### src/rtl/univ_shift_reg.sv
// Universal WIDTH-bit register: hold/load/shift/rotate/clear with serial I/O,
// plus a burst engine that repeats one shift or rotate Count times.
module univ_shift_reg #(
    parameter int unsigned          WIDTH   = 8,
    parameter logic [WIDTH-1:0]     RST_VAL = '0,
    localparam int unsigned         CW      = $clog2(WIDTH + 1)
) (
    input  logic             clk_i,
    input  logic             rst_ni,
    input  logic             en_i,
    input  logic [2:0]       mode_i,
    input  logic [WIDTH-1:0] d_i,
    input  logic             sin_i,
    input  logic             start_i,
    input  logic [CW-1:0]    count_i,
    output logic [WIDTH-1:0] q_o,
    output logic [WIDTH-1:0] q_bar_o,
    output logic             sout_o,
    output logic             busy_o,
    output logic             done_o
);

    localparam logic [2:0] ModeHold  = 3'b000;
    localparam logic [2:0] ModeLoad  = 3'b001;
    localparam logic [2:0] ModeShl   = 3'b010;
    localparam logic [2:0] ModeLshr  = 3'b011;
    localparam logic [2:0] ModeAshr  = 3'b100;
    localparam logic [2:0] ModeRol   = 3'b101;
    localparam logic [2:0] ModeRor   = 3'b110;
    localparam logic [2:0] ModeClear = 3'b111;

    typedef enum logic [0:0] {StIdle, StRun} state_e;

    state_e           state_q, state_d;
    logic [2:0]       mode_q, mode_d;
    logic [CW-1:0]    rem_q, rem_d;
    logic [WIDTH-1:0] q_q, q_d;
    logic             sout_q, sout_d;
    logic             done_q, done_d;

    logic [2:0]       step_mode;
    logic [WIDTH-1:0] step_q;
    logic             step_sout;
    logic             burst_mode;

    // In RUN the latched mode drives the step; in IDLE the live mode does.
    assign step_mode  = (state_q == StRun) ? mode_q : mode_i;
    // Only shifts and rotates may span more than one step.
    assign burst_mode = (mode_i >= ModeShl) && (mode_i <= ModeRor);

    // Result of applying one step of step_mode to the current contents.
    always_comb begin
        step_q    = q_q;
        step_sout = sout_q;
        unique case (step_mode)
            ModeHold:  step_q = q_q;
            ModeLoad:  step_q = d_i;
            ModeShl: begin
                step_q    = {q_q[WIDTH-2:0], sin_i};
                step_sout = q_q[WIDTH-1];
            end
            ModeLshr: begin
                step_q    = {sin_i, q_q[WIDTH-1:1]};
                step_sout = q_q[0];
            end
            ModeAshr: begin
                step_q    = {q_q[WIDTH-1], q_q[WIDTH-1:1]};
                step_sout = q_q[0];
            end
            ModeRol: begin
                step_q    = {q_q[WIDTH-2:0], q_q[WIDTH-1]};
                step_sout = q_q[WIDTH-1];
            end
            ModeRor: begin
                step_q    = {q_q[0], q_q[WIDTH-1:1]};
                step_sout = q_q[0];
            end
            ModeClear: step_q = RST_VAL;
            default:   step_q = q_q;
        endcase
    end

    // Next-state: request acceptance in IDLE, step countdown in RUN.
    always_comb begin
        state_d = state_q;
        mode_d  = mode_q;
        rem_d   = rem_q;
        q_d     = q_q;
        sout_d  = sout_q;
        done_d  = 1'b0;
        unique case (state_q)
            StIdle: begin
                if (start_i) begin
                    if (count_i == '0) begin
                        // Zero-length request completes without touching Q.
                        done_d = 1'b1;
                    end else begin
                        q_d    = step_q;
                        sout_d = step_sout;
                        if (burst_mode && (count_i > CW'(1))) begin
                            state_d = StRun;
                            mode_d  = mode_i;
                            rem_d   = count_i - CW'(1);
                        end else begin
                            done_d = 1'b1;
                        end
                    end
                end else if (en_i) begin
                    q_d    = step_q;
                    sout_d = step_sout;
                end
            end
            StRun: begin
                q_d    = step_q;
                sout_d = step_sout;
                rem_d  = rem_q - CW'(1);
                if (rem_q == CW'(1)) begin
                    state_d = StIdle;
                    done_d  = 1'b1;
                end
            end
            default: state_d = StIdle;
        endcase
    end

    // State registers; reset aborts any burst in flight.
    always_ff @(posedge clk_i or negedge rst_ni) begin
        if (!rst_ni) begin
            state_q <= StIdle;
            mode_q  <= ModeHold;
            rem_q   <= '0;
            q_q     <= RST_VAL;
            sout_q  <= 1'b0;
            done_q  <= 1'b0;
        end else begin
            state_q <= state_d;
            mode_q  <= mode_d;
            rem_q   <= rem_d;
            q_q     <= q_d;
            sout_q  <= sout_d;
            done_q  <= done_d;
        end
    end

    // Outputs are direct register views; Q_bar is purely combinational.
    always_comb begin
        q_o     = q_q;
        q_bar_o = ~q_q;
        sout_o  = sout_q;
        busy_o  = (state_q == StRun);
        done_o  = done_q;
    end

endmodule

### config.mk
export PLATFORM = ihp-sg13g2
export DESIGN_NAME = univ_shift_reg
export DESIGN_NICKNAME = d
export VERILOG_FILES = /design/src/rtl/univ_shift_reg.sv
export SDC_FILE = /design/constraint.sdc
export NUM_CORES = 1
export LEC_CHECK = 0
export CAP_MARGIN = 0
export CORE_MARGIN = 24
export CORE_UTILIZATION = 40
export DETAILED_ROUTE_END_ITERATION = 7
export DONT_BUFFER_PORTS = 1
export SETUP_SLACK_MARGIN = 0.05
export SYNTH_ARGS = -nofsm -noshare
export SYNTH_HDL_FRONTEND = slang
export SYNTH_SLANG_ARGS = --single-unit
### constraint.sdc
create_clock -name clk_i -period 2.6 [get_ports clk_i]
set_input_delay 0.39 -clock clk_i [delete_from_list [all_inputs] [get_ports clk_i]]
set_output_delay 0.39 -clock clk_i [all_outputs]
set_load 0.03 [all_outputs]
**Word-level counts from Yosys, hierarchy flattened**

Cells that the tools add are included.

- Shifts and indexed selects: 0
- Order comparisons: 3
- Bitwise gates (word level): 3
- Mux-type cells: 25
- Multipliers: 0
- $add $sub $neg: 2
- Reduce and logical (&&, ||, !) cells: 9
- Div/mod/pow operators: 0
- Equal/unequal tests: 13

Operators by type and width:

| operator | count |
|---|---|
| case mux 8 bit (8 select lines) | 1 |
| 2-to-1 mux 8 bit | 3 |
| case mux 8 bit (2 select lines) | 1 |
| equality test 3 bit, second input constant | 4 |
| 2-to-1 mux 4 bit | 3 |
| 2-to-1 mux 1 bit | 11 |
| inverter 8 bit | 1 |
| case mux 1 bit (2 select lines) | 4 |
| case mux 4 bit (2 select lines) | 1 |
| subtractor 4 x 1 -> 4 bit, second input constant | 2 |
| equality test 3 x 2 -> 1 bit, second input constant | 2 |
| != test 2 bit, second input constant | 3 |
| != test 3 bit, second input constant | 2 |
| equality test 4 x 1 -> 1 bit, second input constant | 1 |
| > comparator 4 x 1 -> 1 bit, second input constant | 1 |
| zero test 4 bit | 1 |
| AND reduction 4 bit | 1 |
| equality test 3 x 1 -> 1 bit, second input constant | 1 |
| >= comparator 3 x 2 -> 1 bit, second input constant | 1 |
| <= comparator 3 bit, second input constant | 1 |
| zero test 3 bit | 1 |
| 2-to-1 mux 3 bit | 1 |
| AND reduction 3 bit | 1 |
| OR reduction 3 bit | 1 |
| 4 further kinds | 6 |

- Output and inout bits: 19
- Register bits: 18
- Bits in read-only memories: 0
- RAM bits: 0
- Input bits: 20
- Bits in latches: 0
- Logic and storage cells: 61
- Memories kept: 0

**Logic depth before layout (Yosys ltp)**

Gate-level depths: netlist of the first run.

- Depth after elaboration: 7
- Gate-level depth with buffers: 7
- Gate-level depth less buffers: 5

**Least setup slack after synthesis of the first run**

OpenSTA, ideal clock, no wires.

- Kind: reg2reg
- Start point: reg state_q, in the netlist busy_o
- End point: reg q_q[5], in the netlist q_o[5]
- Arrival: 1.065 ns
- Setup time: 0.133 ns
- Data required time: 2.467 ns
- Cell stages (with the launch flop): 8
- Path slack: 1.402 ns
- Clock period less this slack: 1.198 ns
- Path buffers: 2
- Cell sequence: dfrbpq_1 buf_16 buf_16 and2_1 a21oi_1 mux2_2 a221oi_1 a22oi_1

- Longest elaborated chain between the ends: 6
- Elaborated cells between the ends (all ways): 18
- Those cells by class: 9 x eq/ne; 6 x mux; 1 x bitwise; 2 x reduce/logical

RTL lines:

| what | RTL line | RTL |
|---|---|---|
| start: declaration | 34 | `state_e state_q, state_d;` |
| start signal: assignment | 129 | `state_q <= StIdle;` |
| start signal: assignment | 136 | `state_q <= state_d;` |
| 2-to-1 mux 3 bit | 47 | `assign step_mode = (state_q == StRun) ? mode_q : mode_i;` |
| equality test 3 bit (tied with other cells) | 55 | `unique case (step_mode)` |
| case mux 8 bit (8 select lines) | 55 |  |
| 2-to-1 mux 8 bit (on tied branches) | 108, 94 |  |
| 2-to-1 mux 8 bit | 93 | `if (start_i) begin` |
| case mux 8 bit (2 select lines) | 91 | `unique case (state_q)` |
| end signal: assignment | 139 | `q_q <= q_d;` |
| end: declaration | 37 | `logic [WIDTH-1:0] q_q, q_d;` |

Several ways; a longest one is shown, not always the timed one. The select of a mux whose other input is x is not followed.
A chain may end at the register's enable or synchronous reset.

**Final worst setup path of the first run**

- Start point: reg state_q, in the netlist busy_o
- End point: reg q_q[2], in the netlist q_o[2]

The elaborated chain is that of the path after synthesis.

==> summary.md, run 1 <==
| Metric | Value |
|---|---|
| Worst EP required | approximately 2.7 ns |
| Clock Latency Late Sink | 0.19 ns |
| Seq. cell area | ~880 sq um |
| Actual slew at the worst max-slew pin | 0.3371 ns |
| Core Util, Final | 41.20% |
| Post-route ant nets | 0 |
| Initial Utilization | between 40% and 50% |
| DR top layer | Metal4 |
| Count of pins over their slew limit | 0 |
| FF-to-FF Start | busy_o |
| Core ar. | between 0.005 and 0.006 sq mm |
| Status | complete, no violations |
| Final setup TNS | 0 ns |
| Count leader, synth | dfrbpq_1 |
| DIE WIDTH | 126.6 microns |
| Max-fanout violation count | 0 |
| Synth Register Bits | 18 |
| Post-synth cell types | 34 |
| Wire length on Metal3 | about 2400 microns |
| Yosys top cell area share | 35.71% |
| Power Density | around 650 mW/mm^2 |
| Longest Clk Path Bufs | 2 |
| Vias in the first global route | approximately 1200 |
| Routability congestion estimate from global placement | 0.5126 |
| Period minus WS final | 1.332 ns |
| DRT Pass-1 Iters | 4 |
| Clk_skew | 0.005785 ns |
| Die area | about 0.016 sq mm |
| DP Wirelength | 4288 microns |
| Metal2 WL | slightly below 3000 microns |
| Total wire length | around 5500 microns |
| Share of layout cells above drive strength 1 | 6.667% |
| Num CTS Buffers | 5 |
| GRT Residual Overflow | 0 |
| Ys flop type | dfrbpq_1 |
| Wire per inst | 33.12 microns |
| Initial DRC count | 100 |
| Tap Count | 0 |
| Initial antenna violation count | 0 |
| Top cells by area, synth | dfrbpq_1 (36%), mux2_1 (8.8%), a221oi_1 (5.3%) |
| Pin count of the biggest net entering global routing | 19 |
| Worst setup SP type | flop |
| Clk sinks | 18 |
| H-tree levels | 2 |
| Post-CTS sizing | 0 |
| Synth area leader | dfrbpq_1 |
| First-pass GRT wire length | 8532 microns |
| Final setup vio count | 0 |
| GRT Total Usage | 4.938% |
| Syn Inst Count | 160 |
| CTS root buf | buf_4 |
| Reg-to-reg setup timing slack | around 1.3 ns |
| Layout area overhead | -1.323% |
| Port Buffer Count | 0 |
| Fmax | 751.0 MHz |
| Worst vdd ir | ~2 mV |
| Final Hold Vio Count | 0 |
| Sequential element share of the synthesized area | between 30% and 40% |
| Max cap viols | 0 |
| Setup Buffers After CTS | 0 |
| Worst r2r path cells | 6 |
| Final period utilization | between 50% and 60% |
| Die extent in y | 126.6 microns |
| Fillers | between 300 and 400 |
| Rows | 20 |
| DR vias | 1195 |
| Synthesized cell area | 0.002469 sq mm |
| Footprint of the multi-input gates | 0.001368 sq mm |
| Io pins | 39 |
| Mean Syn Cell Area | approximately 15 sq um |
| Worst-path clk slew | approximately 0.040 ns |
| RSZ-0062 raised after global routing | no |
| Crit. End Element | flop |
| DRC | 0 |
| Vias per Instance | about 7.2 |
| CTS tree | built |
| YS warnings | 1 |
| Hold Path Class | in -> async |
| Crit path DAT | 1.39 ns |
| CP Max Fanout | 7 |
| Hold-fix buffer count after cts | 0 |
| Syn_nets | 180 |
| Post-synth top cells | dfrbpq_1 (18), mux2_1 (12), inv_1 (11), o21ai_1 (11) |
| Relative slew slack | 86.56% |
| # diodes | 0 |
| Layout Nets | 185 |
| Lkg Pwr | 0.2263 uW |
| WL Metal4 | 164 microns |
| CP Class | reg -> reg |
| Crit Reg-Reg Endpoint | q_o[2] |
[registers in the layout (all words and copies together), names as in the netlist]
signal / count
busy_o: 1
q_o: 8
done_o: 1
rem_q: 4
mode_q: 3
sout_o: 1
[stage by stage]
stage	setup WS (ns)	hold slack, ns	instances	total power, uW	area (sq um)
floorplan	1.402	0.3261	160	1371	2469
global placement	1.268	0.3561	158	1437	2353
detailed placement	1.228	0.3557	158	1447	2353
CTS	1.278	0.2948	165	1599	2437
global route	1.179	0.2838	165	1705	2437
finish	1.269	0.2946	165	1588	2437
[final cells by class]
cell class                      instances  area share, %
Multi-Input combinational cell        123          56.14
Inverter                               12          2.755
Timing Repair Buffer                    5          1.489
Clock buffer                            5          2.978
Sequential cell                        18          36.19
Clock inverter                          2         0.4468
[how the worst max path moves through the flow]
stage              start     end  cells past startpoint
6_report          busy_o  q_o[2]                      6
5_1_grt           busy_o  q_o[2]                      6
4_1_cts           busy_o  q_o[2]                      6
3_5_place_dp   mode_i[0]  q_o[2]                      6
3_3_place_gp   mode_i[0]  q_o[2]                      6
2_1_floorplan     busy_o  q_o[5]                      7
[placed cells by master, fill, tap and decap left out, types with 6 or more instances in the layout]
cell type  Yosys  routed
dfrbpq_1      18      18
inv_1         11      13
mux2_1        12      12
o21ai_1       11      11
nand2_1       10      10
nor2_1        10      10
a221oi_1       9       9
nand3_1        8       8
a21oi_1        8       8
a22oi_1        8       8
nand2b_1       8       8
nor2b_1        6       6
[cells by family (layout without fill, tap and decap cells)]
logic type / count (synthesis) / count (layout) / synth area share, %
AO/OA/AOI/OAI: 40 / 40 / 17.92
multiplexers: 15 / 15 / 11.24
flip-flops: 18 / 18 / 35.71
AND/OR/NAND/NOR: 64 / 64 / 23.88
buffers and inverters: 19 / 24 / 8.892
XOR/XNOR: 4 / 4 / 2.352
[critical path: stages, from the launching register on]
cell      delay, ns
dfrbpq_1       0.23
buf_1          0.19
mux2_2         0.25
nor2b_1        0.13
mux2_2         0.19
a221oi_1       0.09
a22oi_1        0.11
[where the power goes]
part           switching, uW  total, uW  internal, uW
clock                   67.3        140          73.0
combinational            377        676           299
sequential               191        772           580
[metal layers]
metal,vias up,global-route usage [%]
Metal5,-,0
Metal4,0,0
Metal3,41,7.436
Metal2,554,12.98
Metal1,600,-
Note: power is estimated with default switching activity, not from simulation.
==> run 2: changes to the inputs <==
Settings changed: ABC_AREA from default to 1.
Clock period 2.6 ns to 1.2 ns, I/O delays scaled along.
==> run 2 against run 1 <==
Net effect:
- global-route usage decreased by 0.54 points
- largest cell class unchanged
- core utilization rose by 2.6 points
- cell count grew 38%
==> summary.md, run 2 <==
| Metric | Value |
|---|---|
| Status | complete, no violations (unchanged) |
| Routability congestion estimate from global placement | 0.4802 (was 0.5126) |
| Sequential element share of the synthesized area | 35.42% (was 35.71%) |
| Layout Nets | 248 (was 185) |
| Psw | 1545 uW (was 635.8 uW) |
| Port Buffer Count | 0 (unchanged) |
| Pin count of the biggest net entering global routing | 19 (unchanged) |
| Synth Register Bits | 18 (unchanged) |
| Most frequent CP cell | nand2_1 (was mux2_2) |
| Clk_skew | 0.01047 ns (was 0.005785 ns) |
| DRT Pass-1 Iters | 4 (unchanged) |
| Synthesized cell area | 0.002489 sq mm (was 0.002469 sq mm) |
| Clk sinks | 18 (unchanged) |
| Worst-path clk slew | 0.05 ns (was 0.04 ns) |
| Combinational power share | 46.6% (was 42.6%) |
| CP Max Fanout | 8 (was 7) |
| Max-fanout violation count | 0 (unchanged) |
| Io pins | 39 (unchanged) |
| Relative slew slack | 90.97% (was 86.56%) |
| Die area | 0.01610 sq mm (was 0.01602 sq mm) |
| CTS root buf | buf_4 (unchanged) |
| Initial Utilization | 41.83% (was 41.75%) |
| Vias per Instance | 5.535 (was 7.242) |
| DRC | 0 (unchanged) |
| Metal2 WL | 2672 microns (was 2948 microns) |
| Commonest non-fill, non-tap cell in the layout | nand2_1 (was dfrbpq_1) |
| YS warnings | 1 (unchanged) |
| Crit. End Element | flop (unchanged) |
| Final setup TNS | 0 ns (unchanged) |
| Layout area overhead | 4.665% (was -1.323%) |
| Post-route ant nets | 0 (unchanged) |
| Hold Path Class | in -> async (unchanged) |
| Yosys top cell area share | 35.42% (was 35.71%) |
| Total wire length | 4849 microns (was 5464 microns) |
| Post-synth cell types | 21 (was 34) |
| Initial DRC count | 76 (was 100) |
| WL Metal4 | 34 microns (was 164 microns) |
| GRT Total Usage | 4.400% (was 4.938%) |
| Clock network power share | 8.7% (was 8.8%) |
| Hold-fix buffer count after cts | 0 (unchanged) |
| Max cap viols | 0 (unchanged) |
| CP Class | reg -> reg (unchanged) |
| Fmax | 939.0 MHz (was 751.0 MHz) |
| CTS tree | built (unchanged) |
| Worst setup margin | 0.1350 ns (was 1.269 ns) |
| Placed cell count | 220 (was 158) |
| Mean Syn Cell Area | 11.74 sq um (was 15.43 sq um) |
| Final Hold Vio Count | 0 (unchanged) |
| Rows | 20 (unchanged) |
| Syn Inst Count | 212 (was 160) |
| Worst setup SP type | flop (unchanged) |
| Worst path cell trace | nand2_1 -> nand2_2 -> buf_1 -> nand3_1 -> nand2_2 -> nor2_1 -> nor2_1 -> nand2_1 -> nand2_1 (was buf_1 -> mux2_2 -> nor2b_1 -> mux2_2 -> a221oi_1 -> a22oi_1) |
| Commonest non-fill, non-tap cells in the layout | nand2_1 (81), nor2_1 (34), inv_1 (24) (was dfrbpq_1 (18), inv_1 (13), mux2_1 (12)) |
| Die extent in y | 126.9 microns (was 126.6 microns) |
| Syn_nets | 232 (was 180) |
| Count of pins over their slew limit | 0 (unchanged) |
| First-pass GRT wire length | 7653 microns (was 8532 microns) |
| Pre-CTS WS | 0.08157 ns (was 1.228 ns) |
| Wire per inst | 21.27 microns (was 33.12 microns) |
| Final period utilization | 88.75% (was 51.21%) |
| Worst vdd ir | 14.15 mV (was 1.944 mV) |
| Wire length on Metal3 | 2142 microns (was 2350 microns) |
| Actual slew at the worst max-slew pin | 0.2264 ns (was 0.3371 ns) |
| Post-synth top cells | nand2_1 (81), nor2_1 (34), inv_1 (22), dfrbpq_1 (18) (was dfrbpq_1 (18), mux2_1 (12), inv_1 (11), o21ai_1 (11)) |
| Initial antenna violation count | 0 (unchanged) |
| Longest Clk Path Bufs | 2 (unchanged) |
| Largest register FFs | 8 (unchanged) |
| Power Density | 1384 mW/mm^2 (was 651.8 mW/mm^2) |
| Share of layout cells above drive strength 1 | 12.72% (was 6.667%) |
| Count leader, synth | nand2_1 (was dfrbpq_1) |
| Vias in the first global route | 1257 (was 1187) |
| Ys flop type | dfrbpq_1 (unchanged) |
| Clock Latency Late Sink | 0.19 ns (about the same) |
| Slowest cell on crit path | dfrbpq_2 (was mux2_2) |
| Crit path DAT | 1.14 ns (was 1.39 ns) |
| Num CTS Buffers | 5 (unchanged) |
| Core ar. | 0.005951 sq mm (was 0.005915 sq mm) |
| Tap Count | 0 (unchanged) |
| Post-route insts no fill | 228 (was 165) |
| Critical Path Max Stage Delay | 0.26 ns (was 0.25 ns) |
| Final setup vio count | 0 (unchanged) |
| # diodes | 0 (unchanged) |
| Switching part of the total | 42.87% (was 40.03%) |
| Cell Int Power | 2059 uW (was 952.2 uW) |
| DR vias | 1262 (was 1195) |
| Lkg Pwr | 0.2163 uW (was 0.2263 uW) |
| RSZ-0062 raised after global routing | yes (was no) |
| H-tree levels | 2 (unchanged) |
| DIE WIDTH | 126.9 microns (was 126.6 microns) |
| Period minus WS final | 1.065 ns (was 1.332 ns) |
| GRT Residual Overflow | 0 (unchanged) |
| DP Wirelength | 3876 microns (was 4288 microns) |
| Worst EP required | 1.27 ns (was 2.66 ns) |
| Flop pwr share | 44.7% (was 48.6%) |
| Synth area leader | dfrbpq_1 (unchanged) |
| Top cells by area, synth | dfrbpq_1 (35%), nand2_1 (24%), nor2_1 (9.9%) (was dfrbpq_1 (36%), mux2_1 (8.8%), a221oi_1 (5.3%)) |
## run 2: changes by cell type in the layout (fill, tap and decap cells not counted), moves of 6 or more
cell / delta
nand2_2: +11
mux2_1: -12
a22oi_1: -8
nand2b_1: -6
a221oi_1: -9
nand2_1: +71
inv_1: +11
nor2_1: +24
## run 2: what timing repair did
| item | in CTS | in global routing |
|---|---|---|
| endpoints found under the setup margin | 0 | 14 |
| setup buffers | 0 | 1 |
| resized for setup | 0 | 2 |
## run 2: per-stage QoR
stage	total power (uW)	cell area, sq um	hold WS (ns)	util, %
2_1_floorplan	2980	2489	0.2770	-
3_3_place_gp	3311	2511	0.2846	42.20
3_5_place_dp	3321	2511	0.2897	42.20
4_1_cts	3638	2595	0.07958	43.60
5_1_grt	3946	2605	0.06854	43.78
6_report	3605	2605	0.08228	43.78
## run 2: path summary, 6_finish.rpt
path | from | endpoint | slack [ns] | depth (start not counted)
setup / recovery | busy_o | sout_o | 0.14 | 9
hold / removal | rst_ni | mode_q[2] | 0.08 | 0
setup reg to reg | busy_o | sout_o | 0.14 | 9
hold reg to reg | rem_q[3] | rem_q[3] | 0.32 | 2
max in group asynchronous | rst_ni | q_o[5] | 1.08 | 0
min in group clk_i | mode_i[2] | mode_q[2] | 0.08 | 2
## run 2: cell families (layout without fill, tap and decap cells)
| logic type | count (synthesis) | count (layout) | synth area share, % |
|---|---|---|---|
| AO/OA/AOI/OAI | 15 | 15 | 5.685 |
| flip-flops | 18 | 18 | 35.42 |
| buffers and inverters | 26 | 42 | 9.257 |
| AND/OR/NAND/NOR | 150 | 150 | 47.89 |
| XOR/XNOR | 3 | 3 | 1.749 |
## run 2: cell type report
type | count | area, sq um
clock buffers | 5 | 72.58
multi-input cells | 168 | 1377
flip-flops and latches | 18 | 883.6
inverters | 23 | 137.9
fillers | 390 | 3346
clock inverters | 2 | 10.89
repair buffers | 12 | 123.4
## run 2: power groups by stage
stage                     clock [uW]  combinational (uW)  sequential (uW)
after floorplan                    0                1420             1560
after global placement             0                1670             1640
after detailed placement           0                1680             1640
after CTS                        322                1690             1630
after global routing             357                1920             1670
final                            313                1680             1610
## run 2: metal layers
metal,up-vias,GRT usage (%),part of all wire (%)
Metal1,688,-,-
Metal2,559,10.90,55
Metal3,15,7.122,44
Metal4,0,0,0.70
Metal5,-,0,0
## run 2: worst max-delay path: cells and delay by family, from the launching register on
family                 cells  cell delay [ns]
and+or+nand+nor            8             0.57
DFF                        1             0.26
buffers and inverters      1             0.11
==> run 3: changes to the inputs <==
Settings changed: CORE_MARGIN 24 to 20, CTS_CLUSTER_DIAMETER from default to 40.
Clock period 1.2 ns to 0.93 ns, I/O delays scaled along.
==> run 3 against run 2 <==
Net effect:
- the flow now finishes with violations (negative setup slack)
- flip-flop and latch count unchanged
- first-iteration DRC count down 12%
- core utilization up 6.3 points
- via count up 4.2%
- largest cell class unchanged
==> summary.md, run 3 (synthesized netlist as in run 2, its figures left out) <==
| Metric | Value |
|---|---|
| Metal3 global-route usage | 7.471% (was 7.122%) |
| DP Wirelength | 3754 microns (was 3876 microns) |
| Footprint of the multi-input gates | 0.001490 sq mm (was 0.001377 sq mm) |
| Share of layout cells above drive strength 1 | 27.17% (was 12.72%) |
| DRT Pass-1 Iters | 4 (unchanged) |
| Placed cell count | 236 (was 220) |
| Vias in the first global route | 1285 (was 1257) |
| Num CTS Buffers | 5 (unchanged) |
| Seq. cell area | 883.6 sq um (unchanged) |
| Io pins | 39 (unchanged) |
| Worst setup SP type | flop (unchanged) |
| Die extent in y | 118.9 microns (was 126.9 microns) |
| Clk_skew | 0.002381 ns (was 0.01047 ns) |
| Clock Latency Late Sink | 0.19 ns (about the same) |
| Min Hold Slack | 0.04732 ns (was 0.08228 ns) |
| Commonest non-fill, non-tap cells in the layout | nand2_1 (61), nand2_2 (31), buf_1 (28) (was nand2_1 (81), nor2_1 (34), inv_1 (24)) |
| Relative slew slack | 90.45% (was 90.97%) |
| Worst setup margin | -0.08319 ns (was 0.1350 ns) |
| Rows | 20 (unchanged) |
| Final Hold Vio Count | 0 (unchanged) |
| DIE WIDTH | 118.9 microns (was 126.9 microns) |
| Delay-heaviest family, CP | simple AND/OR/NAND/NOR gates (unchanged) |
| Failing checks | negative setup slack |
| DR vias | 1315 (was 1262) |
| Layout Nets | 273 (was 248) |
| Max-fanout violation count | 0 (unchanged) |
| Initial Utilization | 41.83% (unchanged) |
| Largest register FFs | 8 (unchanged) |
| Post-route insts no fill | 254 (was 228) |
| Actual slew at the worst max-slew pin | 0.2395 ns (was 0.2264 ns) |
| Worst EP required | 1.00 ns (was 1.27 ns) |
| Fillers | 381 (was 390) |
| Hold Path Class | in -> async (unchanged) |
| GR peak layer | Metal2 (unchanged) |
| Period minus WS final | 1.013 ns (was 1.065 ns) |
| Crit path DAT | 1.09 ns (was 1.14 ns) |
| Hold-fix buffer count after cts | 0 (unchanged) |
| Initial DRC count | 67 (was 76) |
| Routability congestion estimate from global placement | 0.4876 (was 0.4802) |
| Most frequent CP cell | nand2_2 (was nand2_1) |
| Final setup vio count | 11 (was 0) |
| DRC | 0 (unchanged) |
| RSZ-0062 raised after global routing | yes (unchanged) |
| CTS tree | built (unchanged) |
| Tap Count | 0 (unchanged) |
| Initial antenna violation count | 0 (unchanged) |
| Status | finished, violations left (was complete, no violations) |
| GR Layer Usage Metal4 | 0% (unchanged) |
| Metal2 usage | 12.79% (was 10.90%) |
| CP Class | reg -> reg (unchanged) |
| Critical Path Max Stage Delay | 0.26 ns (about the same) |
| Final period utilization | 108.9% (was 88.75%) |
| Wire per inst | 19.40 microns (was 21.27 microns) |
| First-pass GRT wire length | 7639 microns (was 7653 microns) |
| H-tree levels | 2 (unchanged) |
| Slowest cell on crit path | dfrbpq_2 (unchanged) |
| CP Max Fanout | 8 (unchanged) |
| Fmax | 987.0 MHz (was 939.0 MHz) |
| Longest Clk Path Bufs | 2 (unchanged) |
| Count of pins over their slew limit | 0 (unchanged) |
| Layout area overhead | 19.68% (was 4.665%) |
| Clk sinks | 18 (unchanged) |
| CTS root buf | buf_4 (unchanged) |
| Crit. End Element | flop (unchanged) |
| Worst-path clk slew | 0.04 ns (was 0.05 ns) |
| GRT Residual Overflow | 0 (unchanged) |
| Port Buffer Count | 0 (unchanged) |
| Pin count of the biggest net entering global routing | 19 (unchanged) |
| Total wire length | 4928 microns (was 4849 microns) |
| GRT Total Usage | 4.891% (was 4.400%) |
| Die area | 0.01413 sq mm (was 0.01610 sq mm) |
| Vias per Instance | 5.177 (was 5.535) |
| # diodes | 0 (unchanged) |
| CP bufs+invs | 2 (was 1) |
| Core ar. | 0.005951 sq mm (unchanged) |
| Post-route ant nets | 0 (unchanged) |
| Max cap viols | 0 (unchanged) |
| Commonest non-fill, non-tap cell in the layout | nand2_1 (unchanged) |
| Worst path cell trace | inv_8 -> nand2_2 -> nand2_2 -> nor2_2 -> nand2_2 -> nand2_2 -> buf_8 -> nor2_1 -> nor2_1 -> nand2_1 -> nand2_1 (was nand2_1 -> nand2_2 -> buf_1 -> nand3_1 -> nand2_2 -> nor2_1 -> nor2_1 -> nand2_1 -> nand2_1) |
## run 3: cell count changes in the layout (fill, tap and decap cells not counted), sizes merged
cell | previous run | this run
buf | 17 | 43
## run 3: path summary, 6_finish.rpt
path                            from   endpoint  slack, ns  depth (start not counted)
max in group asynchronous     rst_ni     q_o[7]       0.86                          0
min reg2reg                 rem_q[3]   rem_q[3]       0.32                          2
max reg2reg                   busy_o     sout_o      -0.08                         11
min                           rst_ni     q_o[0]       0.05                          0
max                           busy_o     sout_o      -0.08                         11
min in group clk_i         mode_i[0]  mode_q[0]       0.05                          2
## run 3: stage by stage
step | setup TNS (ns) | util [%] | setup WS [ns] | cell area, sq um
after global placement | -0.4132 | 44.85 | -0.05897 | 2669
final | -0.5960 | 50.06 | -0.08319 | 2979
after global routing | -1.617 | 50.06 | -0.1630 | 2979
after floorplan | -0.3614 | - | -0.04647 | 2506
after CTS | -0.5773 | 48.08 | -0.06882 | 2861
after detailed placement | -0.6431 | 44.85 | -0.07868 | 2669
## run 3: timing repair
item,in CTS,in global routing
setup buffers,5,5
gates resized for setup,18,20
pin swaps,8,12
hold endpoints to repair,0,0
setup endpoints to repair,16,21
## run 3: metal layers
| metal | routed length, microns | vias to the layer above |
|---|---|---|
| Metal5 | 0 | - |
| Metal3 | 1988 | 16 |
| Metal1 | - | 748 |
| Metal2 | 2889 | 551 |
| Metal4 | 51 | 0 |
## run 3: final cells by class
class | count | area share, %
clock buffers | 6 | 2.680
inverters | 23 | 4.872
multi-input cells | 168 | 50.00
flip-flops and latches | 18 | 29.66
repair buffers | 37 | 12.42
clock inverters | 2 | 0.3654
Power of run 3 is left out: the tool's default activity adds up to more than one toggle a clock period on the data nets, which glitch-free logic cannot reach.
